The PDK used here is ASAP7 with modified .lib files: the timing, capacitance and power values were changed, while the .lef, .gds and wire RC files are unchanged. All results below are for the modified .lib, and differ from what the original PDK gives.

$ cat config.mk
export PLATFORM = asap7
export DESIGN_NAME = timer_counter
export DESIGN_NICKNAME = d
export VERILOG_FILES = /design/src/rtl/timer_counter.sv
export SDC_FILE = /design/constraint.sdc
export NUM_CORES = 1
export LEC_CHECK = 0
export BC_NLDM_LIB_FILES = /design/modified/asap7sc7p5t_AO_RVT_FF_nldm_211120.lib /design/modified/asap7sc7p5t_INVBUF_RVT_FF_nldm_220122.lib /design/modified/asap7sc7p5t_OA_RVT_FF_nldm_211120.lib /design/modified/asap7sc7p5t_SIMPLE_RVT_FF_nldm_211120.lib /design/modified/asap7sc7p5t_SEQ_RVT_FF_nldm_220123.lib
export BUFFER_PORTS_ARGS = -buffer_cell BUFx2_ASAP7_75t_R
export CORE_UTILIZATION = 45
export CORNER = BC
export DETAILED_ROUTE_END_ITERATION = 7
export PLACE_DENSITY = 0.74
export SLEW_MARGIN = 5
export SYNTH_ARGS = -nofsm -noshare
export SYNTH_HDL_FRONTEND = slang
export SYNTH_SLANG_ARGS = --single-unit
$ cat constraint.sdc
# times in ps, capacitances in fF
create_clock -name clk -period 430 [get_ports clk]
set_input_delay 0 -clock clk [delete_from_list [all_inputs] [get_ports clk]]
set_output_delay 0 -clock clk [all_outputs]
set_load 10 [all_outputs]
$ cat src/rtl/timer_counter.sv
// timer_counter: memory-mapped countdown timer (clk, reset, Addr word address, WE, Din in; Dout read data, IRQ out)
module timer_counter #(
  parameter logic [31:0] BASE_ADDR = 32'h0000_7F00
) (
  input  logic        clk,
  input  logic        reset,
  input  logic [29:0] Addr,
  input  logic        WE,
  input  logic [31:0] Din,
  output logic [31:0] Dout,
  output logic        IRQ
);
  typedef enum logic [1:0] {IDLE, LOAD, CNT, INT} state_t;
  state_t      state, state_nxt;
  logic [3:0]  ctrl;
  logic [31:0] preset, count, count_nxt;
  logic        irq_flag, flag_set, flag_clr, en_clr;
  logic        hit, wr_ctrl, wr_preset;
  logic [1:0]  off;
  assign hit       = Addr[29:2] == BASE_ADDR[31:4];
  assign off       = Addr[1:0];
  assign wr_ctrl   = WE && hit && off == 2'd0;
  assign wr_preset = WE && hit && off == 2'd1;
  assign Dout = !hit ? 32'd0 : off == 2'd0 ? {28'd0, ctrl} : off == 2'd1 ? preset : off == 2'd2 ? count : 32'd0;
  assign IRQ  = ctrl[3] & irq_flag;
  always_comb begin
    state_nxt = state;
    count_nxt = count;
    flag_set  = 1'b0;
    flag_clr  = 1'b0;
    en_clr    = 1'b0;
    case (state)
      IDLE: state_nxt = ctrl[0] ? LOAD : IDLE;
      LOAD: begin
        count_nxt = preset;
        state_nxt = CNT;
      end
      CNT: begin
        if (!ctrl[0]) state_nxt = IDLE;
        else if (count > 32'd1) count_nxt = count - 32'd1;
        else begin
          count_nxt = 32'd0;
          flag_set  = 1'b1;
          state_nxt = INT;
        end
      end
      default: begin
        flag_clr  = ctrl[2:1] == 2'b01;
        en_clr    = ctrl[2:1] != 2'b01;
        state_nxt = ctrl[2:1] == 2'b01 ? LOAD : IDLE;
      end
    endcase
  end
  always_ff @(posedge clk) begin
    if (reset) begin
      state    <= IDLE;
      ctrl     <= 4'd0;
      preset   <= 32'd0;
      count    <= 32'd0;
      irq_flag <= 1'b0;
    end else begin
      state    <= state_nxt;
      count    <= count_nxt;
      ctrl     <= wr_ctrl ? Din[3:0] : {ctrl[3:1], ctrl[0] & ~en_clr};
      preset   <= wr_preset ? Din : preset;
      irq_flag <= (wr_ctrl || wr_preset || flag_clr) ? 1'b0 : flag_set ? 1'b1 : irq_flag;
    end
  end
endmodule
$ cat asap7_excerpts/config.mk
# From asap7/config.mk (excerpt)
# A value set with ?= is a default, which the design's own settings replace.
export DONT_USE_CELLS          = *x1p*_ASAP7* *xp*_ASAP7*
export DONT_USE_CELLS          += SDF* ICG*
export PLACE_DENSITY ?= 0.60
export MIN_ROUTING_LAYER       ?= M2
export MIN_CLK_ROUTING_LAYER   ?= M4
export MAX_ROUTING_LAYER       ?= M7
$ cat asap7_excerpts/tech.lef
# From asap7/lef/asap7_tech_1x_201209.lef (excerpt)
LAYER M1
  TYPE ROUTING ;
  DIRECTION VERTICAL ;
  PITCH 0.036 ;
  WIDTH 0.018 ;
END M1
LAYER M2
  TYPE ROUTING ;
  DIRECTION HORIZONTAL ;
  WIDTH 0.018 ;
  PITCH 0.045 0.036 ;
END M2
LAYER M3
  TYPE ROUTING ;
  DIRECTION VERTICAL ;
  PITCH 0.036 ;
  WIDTH 0.018 ;
END M3
LAYER M4
  TYPE ROUTING ;
  DIRECTION HORIZONTAL ;
  PITCH 0.048 ;
  WIDTH 0.024 ;
END M4
LAYER M5
  TYPE ROUTING ;
  DIRECTION VERTICAL ;
  PITCH 0.048 ;
  WIDTH 0.024 ;
END M5
LAYER M6
  TYPE ROUTING ;
  DIRECTION HORIZONTAL ;
  PITCH 0.064 ;
  WIDTH 0.032 ;
END M6
LAYER M7
  TYPE ROUTING ;
  DIRECTION VERTICAL ;
  PITCH 0.064 ;
  WIDTH 0.032 ;
  TYPE ROUTING ;
  DIRECTION VERTICAL ;
END M7
# From asap7/lef/asap7sc7p5t_28_R_1x_220121a.lef (excerpt)
SITE asap7sc7p5t
  CLASS CORE ;
  SIZE 0.054 BY 0.270 ;
END asap7sc7p5t
$ cat asap7_excerpts/setRC.tcl
# From asap7/setRC.tcl (excerpt)
# Resistance in kohm and capacitance in fF, per um of wire. Final timing uses extracted values instead.
set_layer_rc -layer M2 -resistance 4.62311E-02 -capacitance 1.84542E-01
set_layer_rc -layer M3 -resistance 3.63251E-02 -capacitance 1.53955E-01
set_layer_rc -layer M4 -resistance 2.03083E-02 -capacitance 1.89434E-01
set_layer_rc -layer M5 -resistance 1.93005E-02 -capacitance 1.71593E-01
set_layer_rc -layer M6 -resistance 1.18619E-02 -capacitance 1.76146E-01
set_layer_rc -layer M7 -resistance 1.25311E-02 -capacitance 1.47030E-01
set_wire_rc -signal -resistance 3.23151E-02 -capacitance 1.73323E-01
set_wire_rc -clock -resistance 5.13971E-02 -capacitance 1.44549E-01
$ cat asap7_excerpts/modified/cells.lib
/* Modified .lib (not the original ASAP7 values) */
/* Excerpt of the modified library that the flow read. Cells: for some kinds of gate, the type with
   the most instances after synthesis of run 1. Some cells of the worst setup path after layout of
   run 1 are included. Some of that path's arcs have their delay table, with only the index points
   near the path's slews and loads. Where several tables fit an arc's edges, the slowest sets its
   delay; tables that set no delay on this path are left out. The other tables are samples, cut to
   their first index points. Units and nominal conditions, the same in each file, are given once.
   Everything else is left out. */
/* /design/modified/asap7sc7p5t_AO_RVT_FF_nldm_211120.lib (modified) */
library (asap7sc7p5t_AO_RVT_FF_nldm_211120) {
  delay_model : table_lookup;
  capacitive_load_unit (1,ff);
  leakage_power_unit : "1pW";
  time_unit : "1ps";
  voltage_unit : "1V";
  nom_voltage : 0.77;
  lu_table_template (delay_template_7x7_x1) {
    variable_1 : input_net_transition;
    variable_2 : total_output_net_capacitance;
  }
  power_lut_template (power_template_7x7_x1) {
    variable_1 : input_transition_time;
    variable_2 : total_output_net_capacitance;
  }
  cell (AO21x1_ASAP7_75t_R) {
    area : 0.08748;
    leakage_power () {
      value : 163.21;
    }
    pin (Y) {
      direction : output;
      function : "(A1 * A2) + (B)";
      internal_power () {
        related_pin : "B";
        when : "(!A1 * !A2)";
        rise_power (power_template_7x7_x1) {
          index_1 ("5, 10, 20");
          index_2 ("0.72, 1.44");
          values ( \
            "0.0959135, 0.100426", \
            "0.0913081, 0.0950211", \
            "0.0886116, 0.0919773" \
          );
        }
      }
    }
    pin (A1) {
      direction : input;
      capacitance : 0.607608;
    }
    pin (A2) {
      direction : input;
      capacitance : 0.62149;
    }
    pin (B) {
      direction : input;
      capacitance : 0.621774;
    }
  }
  cell (AOI221x1_ASAP7_75t_R) {
    area : 0.20412;
    pin (Y) {
      direction : output;
      function : "(!A1 * !B1 * !C) + (!A1 * !B2 * !C) + (!A2 * !B1 * !C) + (!A2 * !B2 * !C)";
      timing () {
        related_pin : "A2";
        timing_sense : negative_unate;
        timing_type : combinational;
        when : "(A1 * B1 * !B2 * !C)";
        cell_rise (delay_template_7x7_x1) {
          index_1 ("10, 20");
          index_2 ("0.72, 1.44");
          values ( \
            "13.1263, 16.2284", \
            "15.0606, 18.354" \
          );
        }
      }
    }
    pin (A1) {
      direction : input;
      capacitance : 0.95615;
    }
    pin (A2) {
      direction : input;
      capacitance : 0.911115;
    }
    pin (B1) {
      direction : input;
      capacitance : 0.958497;
    }
    pin (B2) {
      direction : input;
      capacitance : 0.918454;
    }
    pin (C) {
      direction : input;
      capacitance : 0.934274;
    }
  }
}
/* /design/modified/asap7sc7p5t_INVBUF_RVT_FF_nldm_220122.lib (modified) */
library (asap7sc7p5t_INVBUF_RVT_FF_nldm_211120) {
  lu_table_template (delay_template_7x7_x1) {
    variable_1 : input_net_transition;
    variable_2 : total_output_net_capacitance;
  }
  cell (BUFx2_ASAP7_75t_R) {
    area : 0.0729;
    leakage_power () {
      value : 195.702;
    }
    pin (Y) {
      direction : output;
      function : "A";
    }
    pin (A) {
      direction : input;
      capacitance : 0.727073;
    }
  }
  cell (BUFx3_ASAP7_75t_R) {
    area : 0.08748;
    pin (Y) {
      direction : output;
      function : "A";
      timing () {
        related_pin : "A";
        timing_sense : positive_unate;
        timing_type : combinational;
        cell_fall (delay_template_7x7_x1) {
          index_1 ("80, 160");
          index_2 ("5.76, 11.52, 23.04, 46.08");
          values ( \
            "51.1602, 58.9948, 73.3404, 101.321", \
            "65.7489, 74.0136, 88.4464, 116.235" \
          );
        }
      }
    }
    pin (A) {
      direction : input;
      capacitance : 0.873826;
    }
  }
  cell (INVx1_ASAP7_75t_R) {
    area : 0.04374;
    leakage_power () {
      value : 63.2754;
    }
    pin (Y) {
      direction : output;
      function : "!A";
      timing () {
        related_pin : "A";
        timing_sense : negative_unate;
        timing_type : combinational;
        cell_rise (delay_template_7x7_x1) {
          index_1 ("40, 80");
          index_2 ("2.88, 5.76, 11.52");
          values ( \
            "27.6585, 39.4851, 59.1861", \
            "37.2307, 53.1523, 77.0046" \
          );
        }
      }
    }
    pin (A) {
      direction : input;
      capacitance : 0.683716;
    }
  }
}
/* /design/modified/asap7sc7p5t_OA_RVT_FF_nldm_211120.lib (modified) */
library (asap7sc7p5t_OA_RVT_FF_nldm_211120) {
  lu_table_template (delay_template_7x7_x1) {
    variable_1 : input_net_transition;
    variable_2 : total_output_net_capacitance;
  }
  power_lut_template (power_template_7x7_x1) {
    variable_1 : input_transition_time;
    variable_2 : total_output_net_capacitance;
  }
  cell (OA211x2_ASAP7_75t_R) {
    area : 0.11664;
    leakage_power () {
      value : 238.418;
    }
    pin (Y) {
      direction : output;
      function : "(A1 * B * C) + (A2 * B * C)";
      timing () {
        related_pin : "A1";
        timing_sense : positive_unate;
        timing_type : combinational;
        cell_rise (delay_template_7x7_x1) {
          index_1 ("5, 10, 20");
          index_2 ("1.44, 2.88");
          values ( \
            "30.0065, 34.4774", \
            "32.207, 36.5296", \
            "36.4438, 40.8713" \
          );
        }
      }
      internal_power () {
        related_pin : "C";
        when : "(!A1 * A2 * B)";
        rise_power (power_template_7x7_x1) {
          index_1 ("5, 10");
          index_2 ("1.44, 2.88");
          values ( \
            "0.188659, 0.193591", \
            "0.18691, 0.191675" \
          );
        }
      }
    }
    pin (A1) {
      direction : input;
      capacitance : 0.703516;
    }
    pin (A2) {
      direction : input;
      capacitance : 0.741545;
    }
    pin (B) {
      direction : input;
      capacitance : 0.568122;
    }
    pin (C) {
      direction : input;
      capacitance : 0.581439;
    }
  }
}
/* /design/modified/asap7sc7p5t_SIMPLE_RVT_FF_nldm_211120.lib (modified) */
library (asap7sc7p5t_SIMPLE_RVT_FF_nldm_250407) {
  lu_table_template (delay_template_7x7) {
    variable_1 : input_net_transition;
    variable_2 : total_output_net_capacitance;
  }
  cell (AND2x2_ASAP7_75t_R) {
    area : 0.08748;
    pin (Y) {
      direction : output;
      function : "(A * B)";
      timing () {
        related_pin : "A";
        timing_sense : positive_unate;
        timing_type : combinational;
        cell_rise (delay_template_7x7) {
          index_1 ("40, 80");
          index_2 ("11.52, 23.04, 46.08");
          values ( \
            "34.9042, 50.2666, 80.7151", \
            "38.4643, 53.8928, 84.4278" \
          );
        }
      }
    }
    pin (A) {
      direction : input;
      capacitance : 0.51463;
    }
    pin (B) {
      direction : input;
      capacitance : 0.52508;
    }
  }
  cell (AND4x1_ASAP7_75t_R) {
    area : 0.10206;
    cell_leakage_power : 69.9763;
    leakage_power () {
      value : 69.9763;
    }
    pin (Y) {
      direction : output;
      function : "(A * B * C * D)";
    }
    pin (A) {
      direction : input;
      capacitance : 0.598407;
    }
    pin (B) {
      direction : input;
      capacitance : 0.558612;
    }
    pin (C) {
      direction : input;
      capacitance : 0.557021;
    }
    pin (D) {
      direction : input;
      capacitance : 0.573351;
    }
  }
  cell (NAND2x1_ASAP7_75t_R) {
    area : 0.08748;
    cell_leakage_power : 133.632;
    leakage_power () {
      value : 133.632;
    }
    pin (Y) {
      direction : output;
      function : "(!A) + (!B)";
      timing () {
        related_pin : "A";
        timing_sense : negative_unate;
        timing_type : combinational;
        cell_rise (delay_template_7x7) {
          index_1 ("5, 10, 20");
          index_2 ("0.72, 1.44");
          values ( \
            "9.38348, 11.8062", \
            "11.3667, 13.8039", \
            "14.8761, 17.776" \
          );
        }
      }
    }
    pin (A) {
      direction : input;
      capacitance : 1.00345;
    }
    pin (B) {
      direction : input;
      capacitance : 1.00491;
    }
  }
  cell (NOR2x1_ASAP7_75t_R) {
    area : 0.08748;
    cell_leakage_power : 99.5442;
    leakage_power () {
      value : 99.5442;
    }
    pin (Y) {
      direction : output;
      function : "(!A * !B)";
      timing () {
        related_pin : "B";
        timing_sense : negative_unate;
        timing_type : combinational;
        cell_fall (delay_template_7x7) {
          index_1 ("80, 160");
          index_2 ("11.52, 23.04");
          values ( \
            "52.8242, 79.6375", \
            "69.1828, 102.958" \
          );
        }
      }
    }
    pin (A) {
      direction : input;
      capacitance : 1.1657;
    }
    pin (B) {
      direction : input;
      capacitance : 1.18148;
    }
  }
  cell (OR3x1_ASAP7_75t_R) {
    area : 0.08748;
    cell_leakage_power : 112.122;
    leakage_power () {
      value : 112.122;
    }
    pin (Y) {
      direction : output;
      function : "(A) + (B) + (C)";
      timing () {
        related_pin : "A";
        timing_sense : positive_unate;
        timing_type : combinational;
        cell_rise (delay_template_7x7) {
          index_1 ("5, 10, 20");
          index_2 ("0.72, 1.44, 2.88");
          values ( \
            "15.4776, 18.7025, 24.747", \
            "17.6579, 20.8869, 26.943", \
            "20.6361, 23.9115, 30.0506" \
          );
        }
      }
    }
    pin (A) {
      direction : input;
      capacitance : 0.555641;
    }
    pin (B) {
      direction : input;
      capacitance : 0.521209;
    }
    pin (C) {
      direction : input;
      capacitance : 0.549328;
    }
  }
  cell (XOR2x2_ASAP7_75t_R) {
    area : 0.16038;
    cell_leakage_power : 192.418;
    leakage_power () {
      value : 192.418;
    }
    pin (Y) {
      direction : output;
      function : "(A * !B) + (!A * B)";
      timing () {
        related_pin : "A";
        timing_sense : non_unate;
        timing_type : combinational;
        cell_rise (delay_template_7x7) {
          index_1 ("5, 10, 20");
          index_2 ("1.44, 2.88, 5.76");
          values ( \
            "30.7469, 34.188, 40.0458", \
            "32.7, 36.1466, 42.0032", \
            "36.0967, 39.5461, 45.4064" \
          );
        }
      }
    }
    pin (A) {
      direction : input;
      capacitance : 0.91616;
    }
    pin (B) {
      direction : input;
      capacitance : 0.995201;
    }
  }
}
/* /design/modified/asap7sc7p5t_SEQ_RVT_FF_nldm_220123.lib (modified) */
library (asap7sc7p5t_SEQ_RVT_FF_nldm_220123) {
  lu_table_template (delay_template_7x7) {
    variable_1 : input_net_transition;
    variable_2 : total_output_net_capacitance;
  }
  power_lut_template (passive_power_template_7x1) {
    variable_1 : input_transition_time;
  }
  cell (DFFHQNx1_ASAP7_75t_R) {
    area : 0.2916;
    leakage_power () {
      value : 159.74;
    }
    pin (QN) {
      direction : output;
      function : "IQN";
      timing () {
        related_pin : "CLK";
        timing_sense : non_unate;
        timing_type : rising_edge;
        cell_fall (delay_template_7x7) {
          index_1 ("20, 40");
          index_2 ("1.44, 2.88, 5.76, 11.52");
          values ( \
            "57.2473, 65.501, 78.1735, 99.3278", \
            "62.8546, 71.1065, 83.7787, 104.918" \
          );
        }
      }
    }
    pin (CLK) {
      direction : input;
      capacitance : 0.443708;
      internal_power () {
        when : "(!D * !QN)";
        fall_power (passive_power_template_7x1) {
          index_1 ("5, 10");
          values ( \
            "0.992716, 0.984703" \
          );
        }
      }
    }
    pin (D) {
      direction : input;
      capacitance : 0.528147;
    }
    ff (IQN,IQNN) {
      clocked_on : "CLK";
      next_state : "!D";
    }
  }
}
Results with the modified .lib:
[Word level (Yosys, flattened, before mapping)]
Index checks and enable logic that the tools add are counted.
Word-level totals
  memories kept: 0
  RAM bits: 0
  input port bits: 65
  logic and storage cells: 49
  bits in registers: 71
  bits in latches: 0
  output and inout port bits: 33
  ROM bits: 0
Cells by class
  order comparisons: 1
  equal/unequal tests: 9
  mux-type cells: 18
  multipliers: 0
  add/sub/neg operators: 1
  bitwise operators: 3
  shift operators: 0
  divide/modulo/power cells: 0
  reductions and logical operators: 11
Operators with widths (number)
  32-bit two-way mux: 6
  32-bit one-hot mux with 2 select lines: 1
  32-bit by 1-bit greater-than comparator with 1-bit output (second input constant): 1
  32-bit by 1-bit subtractor with 32-bit output (second input constant): 1
  28-bit by 11-bit == test with 1-bit output (second input constant): 1
  1-bit two-way mux: 8
  2-bit by 1-bit == test with 1-bit output (second input constant): 3
  2-bit one-hot mux with 3 select lines: 1
  2-bit == test (second input constant): 2
  2-bit logical NOT: 2
  2-bit two-way mux: 2
  1-bit logical AND: 3
  3-bit != test (second input constant): 1
  3-bit OR reduction: 1
  1-bit AND: 2
  1-bit logical OR: 2
  2-bit by 1-bit != test with 1-bit output (second input constant): 1
  2-bit != test (second input constant): 1
  2-bit AND reduction: 1
  2-bit nonzero test: 1
  2-bit OR reduction: 1
  1-bit NOT: 1

[Longest topological paths before layout]
Gate-level depths: netlist of run 1.
  depth in word-level cells: 6
  mapped depth: 7
  depth with buffers taken out: 5

[Worst setup path after synthesis of run 1]
OpenSTA, ideal clock, no wires.
  path kind: register to register
  from: register count[4]
  to: register count[29]
  data required time: 413.2 ps
  setup time: 16.8 ps
  stages on the path, launching flop included: 8
  arrival time: 271.3 ps
  path buffers: 2
  clock period less this slack: 288.1 ps
  path slack: 141.9 ps
  cell sequence: DFFHQNx1 -> BUFx2 -> AND4x1 -> AND4x1 -> AND4x1 -> BUFx2 -> AOI211x1 -> OA211x2
On the way
  word-level cells in the longest chain between the ends: 4
  elaborated cells on any way between the ends: 5
  those cells by class: add/sub (1); order compare (1); mux (3)
Ends and longest elaborated chain
  start, declared: RTL line 16  | logic [31:0] preset, count, count_nxt;
  start signal, assigned: RTL line 63  | count <= count_nxt;
  32-bit by 1-bit subtractor with 32-bit output or 32-bit by 1-bit greater-than comparator with 1-bit output (tied branches): RTL line 40  | else if (count > 32'd1) count_nxt = count - 32'd1;
  32-bit two-way mux (*): RTL line 40
  32-bit two-way mux (*): RTL line 39  | if (!ctrl[0]) state_nxt = IDLE;
  32-bit one-hot mux with 2 select lines (*): RTL line 32  | case (state)
Mark *: on every way between the ends. The rest lies on a longest branch, timed or not. The select of a mux whose other input is x is not followed.
A chain may end at the register's enable or synchronous reset.

[Final worst setup path of run 1]
  from: register state[0]
  to: register count[2]
On the way
  word-level cells in the longest chain between the ends: 3
  elaborated cells on any way between the ends: 6
  those cells by class: eq/ne (3); mux (1); reduce/logical (2)
Ends and longest elaborated chain
  start, declared: RTL line 14  | state_t state, state_nxt;
  start signal, assigned: RTL line 62  | state <= state_nxt;
  2-bit == test or 2-bit by 1-bit == test with 1-bit output (tied branches): RTL line 32
  2-bit != test (no source line) or 2-bit nonzero test (tied branches)
  2-bit AND reduction (no source line)
Parallel ways exist; a longest one is shown, timed or not.

[Use of the excerpt's cells after synthesis of run 1]
Instances and area
  DFFHQNx1: number 71, total area 20.704 µm²
  AO21x1: number 58, total area 5.074 µm²
  NAND2x1: number 43, total area 3.762 µm²
  NOR2x1: number 43, total area 3.762 µm²
  OA211x2: number 36, total area 4.199 µm²
  BUFx2: number 34, total area 2.479 µm²
  INVx1: number 30, total area 1.312 µm²
  AND4x1: number 26, total area 2.654 µm²
  OR3x1: number 25, total area 2.187 µm²
  AOI221x1: number 19, total area 3.878 µm²
  XOR2x2: number 15, total area 2.406 µm²
  AND2x2: number 14, total area 1.225 µm²
  BUFx3: number 1, total area 0.087 µm²
  types not in the excerpt (16): number 115, total area 14.507 µm²
  all cells: number 530, total area 68.234 µm²

[Cell delays on the worst setup path of the routed design of run 1]
Extracted parasitics: loads include the wires, and delays are computed at the effective capacitance, not at the whole load.
Start of the path
  path kind: register to register
  clock arrival at the launching flip-flop: 77.5 ps
Arc by arc
  DFFHQNx1: arc CLK->QN, edges rise->fall, wire delay to the input 0.0 ps, input transition 23.5 ps, fanout 6, output load 4.64 fF, arc delay 73.9 ps
  INVx1: arc A->Y, edges fall->rise, wire delay to the input 0.6 ps, input transition 50.0 ps, fanout 5, output load 4.33 fF, arc delay 36.4 ps
  AND2x2: arc A->Y, edges rise->rise, wire delay to the input 0.2 ps, input transition 48.6 ps, fanout 31, output load 27.47 fF, arc delay 54.3 ps
  NOR2x1: arc B->Y, edges rise->fall, wire delay to the input 3.6 ps, input transition 92.2 ps, fanout 13, output load 12.67 fF, arc delay 57.4 ps
  BUFx3: arc A->Y, edges fall->fall, wire delay to the input 0.9 ps, input transition 81.1 ps, fanout 20, output load 18.75 fF, arc delay 66.0 ps
  AO21x1: arc B->Y, edges fall->fall, wire delay to the input 5.2 ps, input transition 61.7 ps, fanout 1, output load 0.99 fF, arc delay 27.9 ps
  AOI221x1: arc A2->Y, edges fall->rise, wire delay to the input 0.1 ps, input transition 10.6 ps, fanout 1, output load 0.66 fF, arc delay 13.0 ps
At the end point
  arrival time: 417.1 ps
  data required time: 493.5 ps
  path slack: 76.4 ps

Results with the modified .lib:
==> metrics.md, run 1 <==
| Metric | Value |
|---|---|
| Status | `finished, final reports clean` |
| Switching share of power | `0.197` |
| Clock Tree Buf Depth | `2` |
| Sw Pwr | `103 uW` |
| Post-layout min period | `354 ps` |
| GR Util All Layers | `0.0951` |
| Sum Neg Setup Slack | `0 ps` |
| Largest net degree at the start of global routing | `39` |
| Post-route antenna net violation count | `0` |
| Fin Clk Skew | `5.17 ps` |
| Vias in the first global route | `5655` |
| TritonCTS Buffers | `9` |
| Placement Cell Area | `75.1 um^2` |
| GR Overflow Total | `0` |
| Final hold viol count | `0` |
| First-pass GRT wire length | `2600 um` |
| Yosys top cell by area | `DFFHQNx1` |
| Drt pass-1 iters | `4` |
| Row count | `45` |
| Worst Path Arrival | `417 ps` |
| GP Congestion | `0.553` |
| Horiz. Die Dim | `14.3 um` |
| Starting density of the core | `0.458` |
| Multi-input gate area | `42.6 um^2` |
| Max-slew violations | `0` |
| Area contributors post-synth | `DFFHQNx1 (30%), AO21x1 (7.4%), OA22x2 (6.8%)` |
| Yosys reg bits | `71` |
| Post-synth top area share | `0.303` |
| Nets | `779` |
| Cell Area, Synth | `68.2 um^2` |
| Max Cap Viol | `0` |
| Core footprint | `149 um^2` |
| Power share of the sequential group | `0.639` |
| Hold-fix buffers, CTS | `111` |
| Proportion of layout cells with a drive suffix above 1 | `0.473` |
| Fin crit share | `0.822` |
| Sequential fraction of the synthesis area | `0.303` |
| Worst skew pair latency | `79 ps` |
| Avg Synthesized Cell Area | `0.129 um^2` |
| HPWL Detailed | `1050 um` |
| Top Family by Delay on Critical Path | `simple AND/OR/NAND/NOR gates` |
| Gate power share | `0.077` |
| Vias per Instance | `7.29` |
| CP Max Fanout | `31` |
| Layout fillers | `758` |
| FMAX | `2830 MHz` |
| Post-CTS setup repair buffer count | `0` |
| Worst setup path class | `flop to flop` |
| H-tree levels | `3` |
| DR DRC count | `0` |
| Buf/Inv on CP | `2` |
| Int Power | `422 uW` |
| Final setup fails | `0` |
| Total power | `525 uW` |
| Hold Crit Class | `input port to flop` |
| # resized after CTS | `0` |
| Final wirelength | `1600 um` |
| Clock transition at path regs | `26 ps` |
| Pwr/cell area | `6200 nW/um^2` |
| Worst Tran Pin Value | `251 ps` |
| Ys flop type | `DFFHQNx1` |
| CP startpoint kind | `flop` |
| Starting DRT DRC Count | `123` |
| Reg area | `20.7 um^2` |
| Syn nets | `595` |
| RSZ-0062 raised after global routing | `false` |
| Worst slew margin | `0.215` |
| # diodes | `0` |
| CTS tree | `done` |
| CP max stage cell | `DFFHQNx1` |
| Die Height | `14.3 um` |
| Peak supply drop | `1.79 mV` |
| Pleak | `0.0953 uW` |
| Design area | `84.7 um^2` |
| Clock share of power | `0.283` |
| I/O pins | `98` |
| Port-buffer cells | `97` |
| Area grow syn2layout | `24.2%` |
| DR WL/cell | `1.98 um` |
| CP max stage delay | `74 ps` |
| Required time of the critical path | `493 ps` |
| Yosys Warn Count | `1` |
| Post-Synthesis Cells | `530` |
| Critical path, cell by cell | `INVx1 > AND2x2 > NOR2x1 > BUFx3 > AO21x1 > AOI221x1` |
| Distinct cells, synth | `29` |
| Most common cell in the netlist | `DFFHQNx1` |
| CTS root buffer | `BUFx4` |
| Setup crit end kind | `flop` |
| Die area | `205 um^2` |
| CTS Sinks | `71` |
| Synth top cells by count | `DFFHQNx1 (71), AO21x1 (58), NAND2x1 (43), NOR2x1 (43), OA211x2 (36)` |
| Asr flop ratio synth | `0` |
| Vias | `5900` |
-- cells by family after synthesis --
family / synth area share
buffers and inverters: 0.0718
AOI/OAI and AO/OA: 0.320
DFF: 0.303
and+or+nand+nor: 0.267
xor gates and xnor gates: 0.0376
-- metal layers --
metal | global-route usage | vias to the layer above | wire [um]
M1 | - | 2340 | -
M3 | 0.199 | 317 | 807
M5 | 0.0305 | 0 | 48
M6 | 0 | 0 | 0
M2 | 0.201 | 3192 | 598
M4 | 0.0296 | 51 | 145
M7 | 0 | - | 0
-- area by class of cell --
class	instances	share of cell area
multi-input cells	387	0.503
flip-flops and latches	71	0.244
repair buffers	215	0.188
well taps	90	0.0310
clock buffers	13	0.0163
inverters	30	0.0155
clock inverters	3	0.00206
-- per-stage QoR --
step                hold WS (ps)  std cells   util  setup slack [ps]
global route                9.23        809  0.569              69.5
finish                      13.2        809  0.569              76.4
detailed placement          31.0        682  0.504              80.5
CTS                         10.6        809  0.569              83.2
floorplan                   8.18        530      -               142
global placement            30.3        682  0.504              86.5
-- worst paths after layout --
check | startpoint | endpoint | slack (ps) | depth (start not counted)
setup / recovery | state[0]$_SDFFE_PP0P_ | count[2]$_SDFFE_PP0P_ | 76 | 6
hold / removal | Din[7] | preset[7]$_SDFFE_PP0P_ | 13 | 5
setup reg to reg | state[0]$_SDFFE_PP0P_ | count[2]$_SDFFE_PP0P_ | 76 | 6
hold reg to reg | count[27]$_SDFFE_PP0P_ | count[27]$_SDFFE_PP0P_ | 68 | 1
-- cell usage in the layout, fill, tap and decap left out --
cell type / count
BUFx2: 208
DFFHQNx1: 71
AO21x1: 58
NAND2x1: 43
NOR2x1: 43
OA211x2: 36
OA22x2: 32
INVx1: 31
AND4x1: 26
OR3x1: 25
AOI221x1: 19
AND3x1: 18
XOR2x2: 15
AND2x2: 14
OR4x1: 11
AND5x1: 11
AOI211x1: 11
OA21x2: 9
BUFx4: 9
AOI21x1: 7
BUFx3: 5
BUFx5: 4
OAI21x1: 2
BUFx6f: 2
OR2x2: 1
OR4x2: 1
OR5x2: 1
NAND3x1: 1
XNOR2x2: 1
NOR3x1: 1
AO221x1: 1
INVx2: 1
INVx3: 1
-- worst min-delay path: stages --
cell and delay [ps]:
BUFx2 16, BUFx2 20, BUFx2 20, OA211x2 33, BUFx2 22
-- flip-flops by register name, indices dropped and copies added, names as in the netlist --
register	count
ctrl	4
count	32
preset	32
irq_flag	1
state	2
-- power by group through the flow --
| stage | logic (uW) | registers, uW | clock network, uW |
|---|---|---|---|
| 2_1_floorplan | 14.1 | 350 | 0 |
| 3_3_place_gp | 27.0 | 350 | 0 |
| 3_5_place_dp | 27.4 | 350 | 0 |
| 4_1_cts | 40.5 | 336 | 151 |
| 5_1_grt | 42.5 | 336 | 158 |
| 6_report | 40.7 | 336 | 149 |
(Power assumes the default switching activity.)
==> inputs of run 2 (changes only) <==
==> constraint.sdc (replaced) <==
# times in ps, capacitances in fF
create_clock -name clk -period 360 [get_ports clk]
set_input_delay 0 -clock clk [delete_from_list [all_inputs] [get_ports clk]]
set_output_delay 0 -clock clk [all_outputs]
set_load 10 [all_outputs]
Results with the modified .lib:
==> metrics.md, run 2 (synthesized netlist as in run 1, its figures left out) <==
| Metric | Value |
|---|---|
| Status | `finished, final reports clean` |
| Layout Utilization | `0.579` |
| Vias per Instance | `7.26` |
| Reg2Reg Depth | `7` |
| CTS Sinks | `71` |
| Nets | `792` |
| Starting density of the core | `0.458` |
| Routed length on M2 | `614 um` |
| Worst setup path class | `flop to flop` |
| Commonest non-fill, non-tap cell in the layout | `BUFx2` |
| DP Worst Slack | `46.3 ps` |
| WL M3 | `784 um` |
| Largest regs | `count x32, preset x32, ctrl x4` |
| Setup WS post-layout | `26.7 ps` |
| Reg2reg setup slack | `27 ps` |
| Placement Cell Area | `76.4 um^2` |
| Fin Clk Skew | `4.78 ps` |
| TritonCTS Buffers | `9` |
| CP startpoint kind | `flop` |
| CTS tree | `done` |
| Largest net degree at the start of global routing | `41` |
| Worst Path Arrival | `403 ps` |
| Design area | `86.3 um^2` |
| Max-slew violations | `0` |
| Worst skew pair latency | `80 ps` |
| Starting DRT DRC Count | `144` |
| Fin crit share | `0.926` |
| Worst R2R Start | `count[18]$_SDFFE_PP0P_` |
| Vias | `5967` |
| I/O pins | `98` |
| HPWL Detailed | `1060 um` |
| Hold Crit Class | `input port to flop` |
| Horiz. Die Dim | `14.3 um` |
| Hold Startpoint | `reset` |
| Endpoint, Worst Hold | `count[31]$_SDFFE_PP0P_` |
| Final hold viol count | `0` |
| Die Height | `14.3 um` |
| Port-buffer cells | `97` |
| Area grow syn2layout | `26.4%` |
| Hold slack | `2.79 ps` |
| Pwr/cell area | `7520 nW/um^2` |
| Core footprint | `149 um^2` |
| DR WL/cell | `1.94 um` |
| CP Max Fanout | `23` |
| Pleak | `0.101 uW` |
| Max Cap Viol | `0` |
| Clock Tree Buf Depth | `2` |
| CTS root buffer | `BUFx4` |
| # diodes | `0` |
| Worst Tran Pin Value | `260 ps` |
| Critical R2R Capture | `irq_flag$_SDFFE_PP0P_` |
| Setup crit end kind | `flop` |
| RSZ-0062 raised after global routing | `false` |
| DR DRC count | `0` |
| Drt pass-1 iters | `3` |
| Row count | `45` |
| Die area | `205 um^2` |
| Required time of the critical path | `429 ps` |
| Peak supply drop | `2.17 mV` |
| Sum Neg Setup Slack | `0 ps` |
| GR Util All Layers | `0.0950` |
| Vias in the first global route | `5774` |
| Post-route antenna net violation count | `0` |
| Worst slew margin | `0.187` |
| Setup crit start | `count[18]$_SDFFE_PP0P_` |
| M4 routed WL | `146 um` |
| First-pass GRT wire length | `2610 um` |
| GR Overflow Total | `0` |
| Post-layout min period | `333 ps` |
| H-tree levels | `3` |
| Proportion of layout cells with a drive suffix above 1 | `0.484` |
| Commonest non-fill, non-tap cells in the layout | `BUFx2 (208), DFFHQNx1 (71), AO21x1 (58), NAND2x1 (43), NOR2x1 (43)` |
| Post-CTS setup repair buffer count | `0` |
| Clock transition at path regs | `27 ps` |
| Final setup fails | `0` |
| Final wirelength | `1600 um` |
| GP Congestion | `0.557` |
| Hold-critical path depth | `4` |
| FMAX | `3000 MHz` |
-- run 2: cell types whose count changed in the layout (fill, tap and decap cells not counted), sizes merged --
cell	previous run	this run
INV	33	35
BUF	228	239
-- run 2: layer usage --
layer,GRT usage,vias to the layer above
M1,-,2366
M2,0.206,3227
M3,0.192,318
M4,0.0329,54
M5,0.0309,2
M6,0,0
M7,0,-
-- run 2: cell type report --
class | instances | area [um^2]
Tap cell | 90 | 2.62
Timing Repair Buffer | 228 | 17.2
Multi-Input combinational cell | 387 | 42.6
Inverter | 30 | 1.31
Fill cell | 791 | 62.7
Clock buffer | 11 | 1.39
Sequential cell | 71 | 20.7
Clock inverter | 5 | 0.379
-- run 2: timing repair --
| item | 4_1_cts | 5_1_grt |
|---|---|---|
| gates resized for setup | 0 | 0 |
| endpoints found under the hold margin | 45 | 0 |
| setup endpoints to repair | 0 | 0 |
| hold buffers | 111 | 0 |
-- run 2: report_power, final --
part           total (uW)  leakage [uW]  switching, uW  internal [uW]
Sequential            401        0.0124    0.000000232            401
Clock                 199       0.00307            112           87.0
Combinational        48.8        0.0856           24.2           24.5
Total                 649         0.101            136            513
-- run 2: how the worst max path moves through the flow --
stage	end	slack (ps)	cells after the start
floorplan	count[29]$_SDFFE_PP0P_	72	7
finish	irq_flag$_SDFFE_PP0P_	27	7
detailed placement	preset[18]$_SDFFE_PP0P_	46	6
global placement	preset[20]$_SDFFE_PP0P_	50	6
CTS	irq_flag$_SDFFE_PP0P_	33	7
global route	irq_flag$_SDFFE_PP0P_	20	7
-- run 2: metrics by stage --
stage               instances  power [uW]
floorplan                 530         435
global placement          695         450
finish                    822         649
detailed placement        695         451
CTS                       822         649
global route              822         661
-- run 2: worst max-delay path, cell delays in order, from the launching register on --
cell,delay [ps]
DFFHQNx1,73
AND4x1,38
AND5x1,38
AND4x1,55
BUFx6f,47
AO21x1,21
AND4x1,22
BUFx2,22
